[src/rtl/dram_rd_arbiter_if.sv]
// dram_rd_arbiter_if: client-side kick/busy/data signals plus the shared DRAM read-command port
// Ports (signals):
//   s_kick, s_read_addr, s_read_num   per-client request, byte address and word count (32 bits per client)
//   s_busy, s_buf_we, s_buf_dout      per-client busy and data strobe, broadcast return data
//   m_kick, m_read_addr, m_read_num   DRAM read command
//   m_busy, m_buf_dout, m_buf_we      DRAM busy and return data
// Modports: master = the arbiter, slave = the clients plus DRAM side that drive it.
interface dram_rd_arbiter_if #(
    parameter int NUM_REQ = 2
);
    logic [NUM_REQ-1:0]    s_kick;
    logic [NUM_REQ-1:0]    s_busy;
    logic [NUM_REQ-1:0]    s_buf_we;
    logic [32*NUM_REQ-1:0] s_read_addr;
    logic [32*NUM_REQ-1:0] s_read_num;
    logic [31:0]           s_buf_dout;
    logic                  m_kick;
    logic                  m_busy;
    logic                  m_buf_we;
    logic [31:0]           m_read_addr;
    logic [31:0]           m_read_num;
    logic [31:0]           m_buf_dout;
    modport master (
        input  s_kick, s_read_addr, s_read_num, m_busy, m_buf_we, m_buf_dout,
        output s_busy, s_buf_we, s_buf_dout, m_kick, m_read_addr, m_read_num
    );
    modport slave (
        output s_kick, s_read_addr, s_read_num, m_busy, m_buf_we, m_buf_dout,
        input  s_busy, s_buf_we, s_buf_dout, m_kick, m_read_addr, m_read_num
    );
endinterface

[src/rtl/dram_rd_arbiter.sv]
// dram_rd_arbiter: round-robin sharing of one DRAM burst-read port between NUM_REQ clients
// Ports:
//   CLK, RST  clock and synchronous active-high reset
//   bus       client kick/busy/addr/num/data strobes and the shared DRAM read port
//   gnt_idx   index of the current or last granted client
//   err_cnt   sticky: a burst returned the wrong beat count, or data arrived while idle
module dram_rd_arbiter #(
    parameter int NUM_REQ = 2,
    parameter int GNT_W   = 1
) (
    input  logic              CLK,
    input  logic              RST,
    dram_rd_arbiter_if.master bus,
    output logic [GNT_W-1:0]  gnt_idx,
    output logic              err_cnt
);
    typedef enum logic [1:0] {IDLE, ISSUE, RUN} state_t;
    state_t           state, state_nx;
    logic [GNT_W-1:0] last, pick;
    logic             found, beat, done;
    logic [31:0]      sel_addr, sel_num, beats, beats_nx;
    int               best;
    // Ring distance from last+1; the nearest kicking client wins, so the last served ranks lowest.
    always_comb begin
        pick = '0;
        found = 1'b0;
        best = NUM_REQ;
        sel_addr = '0;
        sel_num = '0;
        for (int i = 0; i < NUM_REQ; i++) begin
            if (bus.s_kick[i] && (i + NUM_REQ - 1 - int'(last)) % NUM_REQ < best) begin
                best = (i + NUM_REQ - 1 - int'(last)) % NUM_REQ;
                pick = GNT_W'(i);
                found = 1'b1;
                sel_addr = bus.s_read_addr[32*i +: 32];
                sel_num = bus.s_read_num[32*i +: 32];
            end
        end
    end
    always_comb begin
        state_nx = state;
        state_nx = (state == IDLE) ? (found ? ISSUE : IDLE) :
                   (state == ISSUE) ? (bus.m_busy ? RUN : ISSUE) :
                   (bus.m_busy ? RUN : IDLE);
    end
    assign beat = bus.m_buf_we && state != IDLE;
    assign done = state == RUN && !bus.m_busy;
    // Saturating count; a beat landing on the completion cycle is still counted.
    assign beats_nx = beats + 32'(beat && beats != '1);
    assign bus.m_kick = state == ISSUE;
    assign bus.s_buf_dout = bus.m_buf_dout;
    for (genvar i = 0; i < NUM_REQ; i++) begin : g_we
        assign bus.s_buf_we[i] = beat && gnt_idx == GNT_W'(i);
    end
    always_ff @(posedge CLK) begin
        if (RST) begin
            state <= IDLE;
            last <= GNT_W'(NUM_REQ - 1);
            gnt_idx <= '0;
            err_cnt <= 1'b0;
            beats <= '0;
            bus.s_busy <= '0;
            bus.m_read_addr <= '0;
            bus.m_read_num <= '0;
        end else begin
            state <= state_nx;
            beats <= beats_nx;
            if (state == IDLE && found) begin
                gnt_idx <= pick;
                bus.m_read_addr <= sel_addr;
                bus.m_read_num <= sel_num;
                bus.s_busy <= NUM_REQ'(1) << pick;
                beats <= '0;
            end
            if (done) begin
                bus.s_busy <= '0;
                last <= gnt_idx;
            end
            if ((done && beats_nx != bus.m_read_num) || (bus.m_buf_we && state == IDLE))
                err_cnt <= 1'b1;
        end
    end
endmodule
[src/flat_wrapper.sv]
// flat-port wrapper written by rule: the top's interface ports become plain ports
module dram_rd_arbiter_flat 
#(
    parameter int NUM_REQ = 2,
    parameter int GNT_W   = 1
)
  (CLK, RST, gnt_idx, err_cnt, bus_s_kick, bus_s_read_addr, bus_s_read_num, bus_m_busy, bus_m_buf_we, bus_m_buf_dout, bus_s_busy, bus_s_buf_we, bus_s_buf_dout, bus_m_kick, bus_m_read_addr, bus_m_read_num);
  dram_rd_arbiter_if #(.NUM_REQ(NUM_REQ)) bus_i ();
  input  logic CLK;
  input  logic RST;
  output logic [GNT_W-1:0] gnt_idx;
  output logic err_cnt;
  input wire logic [$bits(bus_i.s_kick)-1:0] bus_s_kick;
  input wire logic [$bits(bus_i.s_read_addr)-1:0] bus_s_read_addr;
  input wire logic [$bits(bus_i.s_read_num)-1:0] bus_s_read_num;
  input wire logic [$bits(bus_i.m_busy)-1:0] bus_m_busy;
  input wire logic [$bits(bus_i.m_buf_we)-1:0] bus_m_buf_we;
  input wire logic [$bits(bus_i.m_buf_dout)-1:0] bus_m_buf_dout;
  output wire logic [$bits(bus_i.s_busy)-1:0] bus_s_busy;
  output wire logic [$bits(bus_i.s_buf_we)-1:0] bus_s_buf_we;
  output wire logic [$bits(bus_i.s_buf_dout)-1:0] bus_s_buf_dout;
  output wire logic [$bits(bus_i.m_kick)-1:0] bus_m_kick;
  output wire logic [$bits(bus_i.m_read_addr)-1:0] bus_m_read_addr;
  output wire logic [$bits(bus_i.m_read_num)-1:0] bus_m_read_num;
  assign bus_i.s_kick = bus_s_kick;
  assign bus_i.s_read_addr = bus_s_read_addr;
  assign bus_i.s_read_num = bus_s_read_num;
  assign bus_i.m_busy = bus_m_busy;
  assign bus_i.m_buf_we = bus_m_buf_we;
  assign bus_i.m_buf_dout = bus_m_buf_dout;
  assign bus_s_busy = bus_i.s_busy;
  assign bus_s_buf_we = bus_i.s_buf_we;
  assign bus_s_buf_dout = bus_i.s_buf_dout;
  assign bus_m_kick = bus_i.m_kick;
  assign bus_m_read_addr = bus_i.m_read_addr;
  assign bus_m_read_num = bus_i.m_read_num;
  dram_rd_arbiter #(.NUM_REQ(NUM_REQ), .GNT_W(GNT_W)) u_core (.CLK(CLK), .RST(RST), .bus(bus_i), .gnt_idx(gnt_idx), .err_cnt(err_cnt));
endmodule
[config.mk]
export PLATFORM = ihp-sg13g2
export DESIGN_NAME = dram_rd_arbiter_flat
export DESIGN_NICKNAME = d
export VERILOG_FILES = /design/src/rtl/dram_rd_arbiter_if.sv /design/src/rtl/dram_rd_arbiter.sv /design/src/flat_wrapper.sv
export SDC_FILE = /design/constraint.sdc
export NUM_CORES = 1
export LEC_CHECK = 0
export BUFFER_PORTS_ARGS = -buffer_cell sg13g2_buf_2
export CAP_MARGIN = 20
export CELL_PAD_IN_SITES_DETAIL_PLACEMENT = 1
export CELL_PAD_IN_SITES_GLOBAL_PLACEMENT = 1
export CORE_AREA = 20 20 184 187
export CTS_CLUSTER_SIZE = 7
export DETAILED_ROUTE_END_ITERATION = 8
export DIE_AREA = 0 0 204 207
export PLACE_DENSITY = 0.85
export SLEW_MARGIN = 20
export SYNTH_ARGS = -nofsm -noshare
export SYNTH_HDL_FRONTEND = slang
export SYNTH_SLANG_ARGS = --single-unit
export TNS_END_PERCENT = 100
[constraint.sdc]
create_clock -name CLK -period 3.4 [get_ports CLK]
set_input_delay 1.02 -clock CLK [delete_from_list [all_inputs] [get_ports CLK]]
set_output_delay 1.02 -clock CLK [all_outputs]
set_load 0.05 [all_outputs]
==> run_results.csv, run 1 <==
group,metric,value,unit
clock_network,tritoncts,"done",
placement,place.gp.congestion,0.623,
drt,drtPass1Iterations,5,
sta,rsz0062_at_grt,"false",
synthesis,synth.cell_area,0.0109,mm2
synthesis,synth.distinct_cells,32,
pwr,clock_power_share,32.7,%
drt,num_vias,5898,
sta,slew_viol_final,0,
sta,setup_viol,0,
synthesis,synthesis.instances,711,
drt,antenna_left,0,
clock_network,cts_buffers,17,
pwr,seqPwrFrac,53.8,%
clock_network,clk_path_buf_depth,2,
drt,totalWireLength,30200,um
pwr,finalPower,3.29,mW
critical_path,cp.required,3.58,ns
cells_and_area,mostFrequentLayoutCells,"buf_2 (204), dfrbpq_1 (103), tiehi (103)",
worst_hold_path,min-delay-start,"u_core.bus.s_busy[1]$_SDFFE_PP0P_",
sta,tightest_slew,0.486,ns
synthesis,synth-warning-count,1,
clock_network,clkTransAtPathRegs,0.03,ns
sta,drv_fanout,1,
grt,grt_overflow_total,0,
drt,drc_errors,0,
sta,hold_viol,0,
pwr,p_switching,0.701,mW
grt,grt_pass1_vias,6307,
grt,gr-usage-all-layers,9.45,%
critical_path,cp_slowest_stage_delay,0.42,ns
pwr,internal-power,2.59,mW
pwr,peakVddDrop,13.5,mV
placement,io_buffer_count,204,
drt,via_per_inst,5.86,
synthesis,yosysSeqAreaShare,46.5,%
floorplan,io_pins,269,
clock_network,clk_latency,0.31,ns
cells_and_area,multi_input_area,0.00490,mm2
pwr,swShare,21.3,%
sta,fmax,366,MHz
critical_path,reg2reg_from,"u_core.beats[1]$_SDFF_PP0_",
pwr,power_density,238,mW/mm2
floorplan,rows,43,
critical_path,cp.arrival,2.91,ns
clock_network,cts_resized,0,
pwr,power_leakage,763,nW
cells_and_area,diodes,0,
critical_path,crit_top_cell,"nor4_2",
sta,tns,0,ns
floorplan,die_h,207,um
sta,post-route-period-util,80.3,%
pwr,p_comb_share,13.4,%
drt,wl_per_cell,30.0,um
cells_and_area,drive_gt1_share,22.9,%
floorplan,taps,0,
clock_network,h-tree-depth,4,
cells_and_area,fillers,1913,
clock_network,root_buffer,"buf_8",
critical_path,slowest_stage,"nand4_1",
cells_and_area,area_delta_synth_final,27.5,%
sta,finalCriticalPeriod,2.73,ns
grt,grt_antenna_before_repair,0,
synthesis,syn_area_per_cell,15.3,um2
outcome,outcome,"finished with violations",
worst_hold_path,hold_class,"reg -> reg",
floorplan,start_util,40.8,%
floorplan,core,0.0266,mm2
critical_path,path_class,"in -> reg",
clock_network,holdBufCountCts,0,
clock_network,cts_setup_buffers,0,
sta,slew_headroom,80.6,%
cells_and_area,layout.nets,1165,
critical_path,critPathLaunch,"bus_m_buf_we",
cells_and_area,final_common_cell,"buf_2",
critical_path,path_cells,"buf_2 -> o21ai_1 -> nor4_2 -> nand4_1 -> buf_1 -> o21ai_1 -> nand3_1 -> nor4_2 -> nand4_1 -> nor4_2 -> a21oi_1",
floorplan,die-area,0.0422,mm2
synthesis,ys_ff_latch,103,
flow_run,maxCapViolations,0,
outcome,violations,"fanout limit",
sta,final.setup_skew,0.0146,ns
critical_path,cp_num_buf_inv,2,
grt,grt_first_pass_wirelength,44700,um
floorplan,die_w,204,um
sta,timing.hold.ws,0.315,ns
critical_path,startpoint_type,"input pin",
drt,drt_iter0_markers,258,
critical_path,worstSetupEndpointType,"register",
grt,grt_max_degree,17,
placement,hpwl,25100,um
clock_network,cts.sinks,103,
critical_path,worstPathMaxFanout,6,
cells_and_area,register_area,0.00505,mm2
critical_path,crit_family,"simple AND/OR/NAND/NOR gates",
[cells in the mapped netlist (all sizes together)]
cell,number,share of area [%]
a21oi,80,6.7
a22oi,71,7.1
nand4,15,1.5
buf,86,7.0
or2,3,0.25
xor2,21,2.8
nor4,11,1.8
inv,26,1.3
nand3,18,1.5
a221oi,4,0.54
mux2,4,0.67
o21ai,30,2.5
or3,4,0.47
nor3,24,2.0
a21o,2,0.23
nand2b,12,1.0
nor2b,8,0.67
and3,6,0.70
nand3b,1,0.12
dfrbpq,103,47
or4,3,0.40
nor2,56,3.8
xnor2,27,3.6
and2,5,0.42
tiehi,1,0.067
nand2,86,5.8
and4,4,0.54
[cell type report]
type / count / area share [%]
sequential: 103 / 36.5
clock inverter: 9 / 0.354
inverter: 26 / 1.02
tie: 103 / 5.40
clock buffer: 17 / 5.42
timing repair buffer: 253 / 15.9
multi-input combinational: 495 / 35.4
[metal layers]
layer	global-route usage [%]	wire length, um
Metal2	22.5	15200
Metal3	15.9	14200
Metal4	0.191	799
Metal5	0	0
[metrics by stage]
step | instances | cell area, um2 | util [%] | worst slack, ns
floorplan | 813 | 11600 | - | 0.803
global placement | 980 | 13000 | 49.0 | 0.491
detailed placement | 980 | 13000 | 49.0 | 0.370
CTS | 1006 | 13800 | 52.0 | 0.694
global route | 1006 | 13800 | 52.0 | 0.511
finish | 1006 | 13800 | 52.0 | 0.668
[cell families after synthesis]
| kind of cell | synth area share (%) |
|---|---|
| buffers and inverters | 8.31 |
| multiplexers | 0.669 |
| AO/OA/AOI/OAI | 17.1 |
| flip-flops | 46.5 |
| AND/OR/NAND/NOR | 21.0 |
| other | 0.0669 |
| XOR/XNOR | 6.42 |
[power by group through the flow]
stage,Combinational [mW],Sequential (mW),Clock [mW]
finish,0.442,1.77,1.08
global route,0.478,1.78,1.14
CTS,0.441,1.77,1.09
detailed placement,0.439,1.79,0
global placement,0.431,1.79,0
floorplan,0.209,1.88,0
[worst register-to-register path: cells and delay by family, from the launching register on]
kind / cells / stage delay, ns
and+or+nand+nor: 7 / 1.80
DFF: 1 / 0.25
buffers and inverters: 1 / 0.18
AOI/OAI and AO/OA: 2 / 0.21
[flip-flops by register name (all words and copies together), names as in the netlist]
signal                  count
u_core.beats               32
u_core.bus.m_read_addr     32
u_core.bus.m_read_num      32
u_core.bus.s_busy           2
u_core.err_cnt              1
u_core.gnt_idx              1
u_core.last                 1
u_core.state                2
[final timing paths]
check | end | cells after the start | slack [ns]
min reg2reg | u_core.bus.s_busy[1]$_SDFFE_PP0P_ | 2 | 0.31
max | u_core.err_cnt$_SDFFE_PP0P_ | 11 | 0.67
max reg2reg | u_core.err_cnt$_SDFFE_PP0P_ | 10 | 0.85
min | u_core.bus.s_busy[1]$_SDFFE_PP0P_ | 2 | 0.31
Power figures use the tool's default switching activity.
==> run 2: changes to the inputs <==
--- a/config.mk
+++ b/config.mk
@@ -9,11 +9,11 @@
 export CAP_MARGIN = 20
 export CELL_PAD_IN_SITES_DETAIL_PLACEMENT = 1
 export CELL_PAD_IN_SITES_GLOBAL_PLACEMENT = 1
-export CORE_AREA = 20 20 184 187
+export CORE_AREA = 20 20 200 203
 export CTS_CLUSTER_SIZE = 7
 export DETAILED_ROUTE_END_ITERATION = 8
-export DIE_AREA = 0 0 204 207
-export PLACE_DENSITY = 0.85
+export DIE_AREA = 0 0 220 223
+export PLACE_DENSITY = 0.75
 export SLEW_MARGIN = 20
 export SYNTH_ARGS = -nofsm -noshare
 export SYNTH_HDL_FRONTEND = slang
==> constraint.sdc (replaced) <==
create_clock -name CLK -period 2.2 [get_ports CLK]
set_input_delay 0.66 -clock CLK [delete_from_list [all_inputs] [get_ports CLK]]
set_output_delay 0.66 -clock CLK [all_outputs]
set_load 0.05 [all_outputs]
==> run 2 against run 1 <==
  * The run still ends with fanout limit unresolved
  * Clock skew shrank 0.0021 ns
  * Total power grew 55%
  * Worst hold slack gained 0.013 ns
  * Core utilization shrank 7.5 points
  * Die area grew 16%
  * First-iteration DRC count shrank 4.7%
  * Final area grew 2.6%
==> run_results.csv, run 2 (same netlist as run 1, synthesis figures left out) <==
group,metric,value,unit
outcome,outcome,"finished with violations",
outcome,violations,"fanout limit",
clock_network,root_buffer,"buf_8",
floorplan,die_w,220,um
sta,drv_fanout,1,
cells_and_area,fin_cells,1051,
critical_path,crit_family,"simple AND/OR/NAND/NOR gates",
sta,hold_viol,0,
sta,timing.hold.ws,0.327,ns
grt,grt_max_degree,17,
grt,gr-usage-all-layers,8.60,%
clock_network,tritoncts,"done",
cells_and_area,mostFrequentLayoutCells,"buf_2 (207), dfrbpq_1 (103), tiehi (103)",
critical_path,ff2ff_path_depth,10,
clock_network,holdBufCountCts,0,
floorplan,start_util,34.0,%
grt,grt_first_pass_wirelength,46700,um
clock_network,cts_resized,0,
grt,grt_pass1_vias,6424,
critical_path,reg2reg_from,"u_core.beats[1]$_SDFF_PP0_",
grt,grt_antenna_before_repair,0,
floorplan,die-area,0.0491,mm2
critical_path,worstPathMaxFanout,5,
sta,slew_headroom,88.1,%
critical_path,reg2reg_setup_slack,0.14,ns
drt,drt_iter0_markers,246,
floorplan,taps,0,
flow_run,maxCapViolations,0,
sta,final.setup_skew,0.0125,ns
sta,slew_viol_final,0,
critical_path,r2r-end,"u_core.err_cnt$_SDFFE_PP0P_",
placement,hpwl,26300,um
clock_network,cts.sinks,103,
floorplan,io_pins,269,
cells_and_area,diodes,0,
floorplan,die_h,223,um
worst_hold_path,holdPathEnd,"u_core.bus.s_busy[0]$_SDFFE_PP0P_",
critical_path,cp_slowest_stage_delay,0.27,ns
worst_hold_path,hold_class,"reg -> reg",
cells_and_area,fillers,2341,
critical_path,path_class,"in -> reg",
pwr,power_leakage,1070,nW
critical_path,cp.required,2.38,ns
clock_network,clk_latency,0.31,ns
worst_hold_path,min-delay-start,"u_core.bus.s_busy[0]$_SDFFE_PP0P_",
drt,via_per_inst,5.66,
critical_path,cp_num_buf_inv,2,
worst_hold_path,holdPathStages,2,
sta,tightest_slew,0.299,ns
drt,wl_per_cell,29.9,um
cells_and_area,final_common_cell,"buf_2",
clock_network,clk_path_buf_depth,2,
sta,post-route-period-util,93.8,%
cells_and_area,area_delta_synth_final,30.8,%
drt,drc_errors,0,
floorplan,rows,47,
critical_path,slowest_stage,"nor4_2",
placement,place_inst,1025,
critical_path,worstSetupEndpointType,"register",
sta,rsz0062_at_grt,"false",
drt,num_vias,5946,
sta,setup_viol,0,
floorplan,core,0.0319,mm2
clock_network,clkTransAtPathRegs,0.03,ns
cells_and_area,largest_registers,"u_core.beats: 32 flops, u_core.bus.m_read_addr: 32 flops, u_core.bus.m_read_num: 32 flops",
sta,fmax,484,MHz
placement,place.gp.congestion,0.622,
placement,io_buffer_count,204,
critical_path,cp.arrival,2.24,ns
grt,grt_overflow_total,0,
critical_path,startpoint_type,"input pin",
pwr,peakVddDrop,4.43,mV
drt,antenna_left,0,
critical_path,path_cells,"buf_2 -> o21ai_1 -> nor4_2 -> buf_1 -> nand3_1 -> o21ai_1 -> o21ai_1 -> nor4_2 -> nand4_1 -> nor4_2 -> a21oi_1",
drt,drtPass1Iterations,5,
drt,totalWireLength,31400,um
clock_network,h-tree-depth,4,
sta,finalCriticalPeriod,2.06,ns
cells_and_area,layout.nets,1210,
pwr,power_density,360,mW/mm2
cells_and_area,drive_gt1_share,22.4,%
clock_network,cts_setup_buffers,0,
clock_network,cts_buffers,17,
## run 2: cell types whose count changed in the layout (fill, tap and decap cells not counted)
cell   previous run  this run
buf_4             0         1
buf_2           204       207
buf_1            49        89
buf_8             1         2
## run 2: layer usage
metal | global-route usage, % | vias to the layer above | wire [um]
Metal3 | 14.6 | 115 | 14900
Metal1 | - | 3103 | -
Metal4 | 0.174 | 0 | 856
Metal5 | 0 | - | 0
Metal2 | 20.3 | 2728 | 15600
## run 2: cell type report
class,instances,area [um2],area share (%)
timing repair buffer,298,2560,18.1
multi-input combinational,495,4900,34.5
sequential,103,5050,35.6
inverter,26,142,0.997
tie,103,748,5.27
clock buffer,17,749,5.28
clock inverter,9,49.0,0.345
## run 2: through the flow
step | total power [mW] | setup WS [ns] | instance area (um2) | util, % | TNS, ns
final | 5.11 | 0.136 | 14200 | 44.5 | 0
after global routing | 5.28 | 0.0229 | 14200 | 44.5 | 0
after floorplan | 3.23 | 0.154 | 11600 | - | 0
after detailed placement | 3.46 | -0.133 | 13400 | 42.0 | -0.133
after global placement | 3.45 | -0.0382 | 13400 | 42.0 | -0.0382
after CTS | 5.14 | 0.164 | 14200 | 44.5 | 0
## run 2: where the power goes
group | switching (mW) | internal [mW]
Sequential | 0.0731 | 2.67
Clock | 0.573 | 1.10
Combinational | 0.455 | 0.237
Total | 1.10 | 4.01
## run 2: worst max-delay path by stage
stage | end | startpoint | cells after the start
3_5_place_dp | u_core.err_cnt$_SDFFE_PP0P_ | bus_m_buf_we | 11
2_1_floorplan | u_core.err_cnt$_SDFFE_PP0P_ | bus_m_buf_we | 11
3_3_place_gp | u_core.err_cnt$_SDFFE_PP0P_ | bus_m_buf_we | 11
5_1_grt | u_core.err_cnt$_SDFFE_PP0P_ | u_core.beats[1]$_SDFF_PP0_ | 11
4_1_cts | u_core.err_cnt$_SDFFE_PP0P_ | u_core.beats[1]$_SDFF_PP0_ | 10
6_report | u_core.err_cnt$_SDFFE_PP0P_ | bus_m_buf_we | 11
## run 2: worst min-delay path, stage by stage (launching register included)
cell and delay [ns]:
dfrbpq_1 0.18, a21oi_1 0.08, nor3_1 0.04
==> run 3: changes to the inputs <==
--- a/config.mk
+++ b/config.mk
@@ -9,11 +9,11 @@
 export CAP_MARGIN = 20
 export CELL_PAD_IN_SITES_DETAIL_PLACEMENT = 1
 export CELL_PAD_IN_SITES_GLOBAL_PLACEMENT = 1
-export CORE_AREA = 20 20 200 203
+export CORE_AREA = 20 20 190 193
 export CTS_CLUSTER_SIZE = 7
 export DETAILED_ROUTE_END_ITERATION = 8
-export DIE_AREA = 0 0 220 223
-export PLACE_DENSITY = 0.75
+export DIE_AREA = 0 0 210 213
+export PLACE_DENSITY = 0.8
 export SLEW_MARGIN = 20
 export SYNTH_ARGS = -nofsm -noshare
 export SYNTH_HDL_FRONTEND = slang
==> constraint.sdc (replaced) <==
create_clock -name CLK -period 2.3 [get_ports CLK]
set_input_delay 0.69 -clock CLK [delete_from_list [all_inputs] [get_ports CLK]]
set_output_delay 0.69 -clock CLK [all_outputs]
set_load 0.05 [all_outputs]
==> run 3 against run 2 <==
  * The run still ends with fanout limit unresolved
  * Sequential share of layout area rose by 0.26 points
  * Final cell count shrank 1.2%
  * Die area shrank 8.8%
  * Sequential power shrank 4%
  * Non-clock buffer count fell by 13
  * Register-to-register slack better by 0.11 ns
  * Via count fell by 0.98%
  * Routed wire length rose by 0.35%
  * Critical endpoint unchanged
  * Largest cell class unchanged
  * Flip-flop and latch count stayed put
  * Critical path depth unchanged
  * Clock power fell by 4%
  * Largest power group unchanged
==> run_results.csv, run 3 (same netlist as run 1, synthesis figures left out) <==
group,metric,value,unit
outcome,outcome,"finished with violations",
outcome,violations,"fanout limit",
worst_hold_path,hold_class,"reg -> reg",
pwr,internal-power,3.84,mW
pwr,swShare,21.6,%
flow_run,maxCapViolations,0,
drt,num_vias,5888,
floorplan,core,0.0288,mm2
floorplan,die_w,210,um
sta,drv_fanout,1,
placement,hpwl,26100,um
sta,finalCriticalPeriod,2.09,ns
pwr,clock_power_share,32.9,%
drt,wl_metal4,611,um
clock_network,clkTransAtPathRegs,0.03,ns
pwr,power_density,347,mW/mm2
cells_and_area,fillers,2107,
cells_and_area,diodes,0,
placement,place_ws,-0.0643,ns
floorplan,io_pins,269,
drt,via_per_inst,5.67,
placement,place.gp.congestion,0.618,
critical_path,cp_slowest_stage_delay,0.23,ns
grt,grt_overflow_total,0,
critical_path,startpoint_type,"input pin",
clock_network,cts_resized,0,
cells_and_area,mostFrequentLayoutCells,"buf_2 (211), dfrbpq_1 (103), tiehi (103)",
floorplan,die_h,213,um
critical_path,cp.required,2.50,ns
sta,tightest_slew,0.344,ns
pwr,p_switching,1.06,mW
pwr,p_comb_share,13.5,%
drt,drt_iter0_markers,236,
critical_path,cp.arrival,2.28,ns
clock_network,root_buffer,"buf_8",
pwr,seqPwrFrac,53.6,%
cells_and_area,area_delta_synth_final,29.8,%
sta,slew_headroom,86.3,%
grt,grt_antenna_before_repair,0,
sta,final.setup_skew,0.0295,ns
sta,fmax,479,MHz
cells_and_area,final_common_cell,"buf_2",
critical_path,crit_top_cell,"nor4_2",
clock_network,cts_buffers,17,
clock_network,tritoncts,"done",
cells_and_area,largest_registers,"u_core.beats: 32 flops, u_core.bus.m_read_addr: 32 flops, u_core.bus.m_read_num: 32 flops",
sta,slew_viol_final,0,
sta,hold_viol,0,
critical_path,path_cells,"buf_2 -> o21ai_1 -> nor4_2 -> buf_1 -> and4_1 -> a21oi_1 -> a21o_1 -> nor4_2 -> nand4_1 -> nor4_2 -> a21oi_1",
clock_network,clk_path_buf_depth,2,
clock_network,clk_latency,0.32,ns
cells_and_area,fin_util,48.9,%
grt,grt_max_degree,17,
grt,grt_first_pass_wirelength,46700,um
critical_path,worstPathMaxFanout,5,
drt,metal2_length,16200,um
drt,wl_metal3,14700,um
sta,timing.final.ws_setup,0.213,ns
floorplan,taps,0,
cells_and_area,layout.nets,1197,
pwr,power_leakage,881,nW
critical_path,slowest_stage,"and4_1",
sta,setup_viol,0,
cells_and_area,drive_gt1_share,22.9,%
grt,grt_pass1_vias,6313,
sta,rsz0062_at_grt,"false",
pwr,peakVddDrop,14.5,mV
placement,io_buffer_count,204,
floorplan,die-area,0.0447,mm2
drt,drtPass1Iterations,4,
pwr,finalPower,4.89,mW
drt,drc_errors,0,
drt,totalWireLength,31500,um
clock_network,h-tree-depth,4,
sta,post-route-period-util,90.7,%
critical_path,path_class,"in -> reg",
grt,gr-usage-all-layers,9.44,%
floorplan,rows,45,
drt,antenna_left,0,
clock_network,cts.sinks,103,
sta,tns,0,ns
floorplan,start_util,37.7,%
critical_path,worstSetupEndpointType,"register",
drt,wl_per_cell,30.3,um
-- run 3: cell types whose count changed in the layout (fill, tap and decap cells not counted) --
| cell | before | now |
|---|---|---|
| buf_1 | 89 | 73 |
| buf_2 | 207 | 211 |
| buf_8 | 2 | 1 |
-- run 3: power by group through the flow --
stage | combinational [mW] | clock, mW | sequential [mW]
CTS | 0.660 | 1.64 | 2.62
global route | 0.717 | 1.71 | 2.63
global placement | 0.648 | 0 | 2.65
finish | 0.662 | 1.61 | 2.62
detailed placement | 0.658 | 0 | 2.65
floorplan | 0.308 | 0 | 2.78
-- run 3: final timing paths --
kind / startpoint / end / slack (ns) / cells past startpoint
setup reg to reg: u_core.beats[17]$_SDFF_PP0_ / u_core.err_cnt$_SDFFE_PP0P_ / 0.25 / 10
hold reg to reg: u_core.bus.s_busy[0]$_SDFFE_PP0P_ / u_core.bus.s_busy[0]$_SDFFE_PP0P_ / 0.33 / 2
hold / removal: u_core.bus.s_busy[0]$_SDFFE_PP0P_ / u_core.bus.s_busy[0]$_SDFFE_PP0P_ / 0.33 / 2
setup / recovery: bus_m_buf_we / u_core.err_cnt$_SDFFE_PP0P_ / 0.21 / 11
-- run 3: cell type report --
cell class                 instances  area [um2]  area share, %
inverter                          26         142           1.00
multi-input combinational        495        4900           34.8
timing repair buffer             285        2460           17.5
clock buffer                      17         749           5.32
tie                              103         748           5.31
clock inverter                     9        49.0          0.348
sequential                       103        5050           35.8
-- run 3: per-layer routing --
layer	part of all wire, %	track usage, %
Metal3	47	15.5
Metal2	51	23.1
Metal4	1.9	0.0502
Metal5	0	0
-- run 3: stage by stage --
stage               area (um2)  hold slack [ns]  std cells
finish                   14100            0.325       1038
global route             14100            0.341       1038
CTS                      14100            0.327       1034
detailed placement       13300            0.306       1008
global placement         13300            0.304       1008
floorplan                11600            0.284        813
-- run 3: repair_timing --
item,CTS,global route
setup buffers,0,4
setup endpoints to repair,0,1
hold buffers,0,0
-- run 3: critical path: cells and delay by family --
family	cells	cell delay, ns
buf+inv	2	0.25
compound gates	4	0.45
simple gates	5	0.90
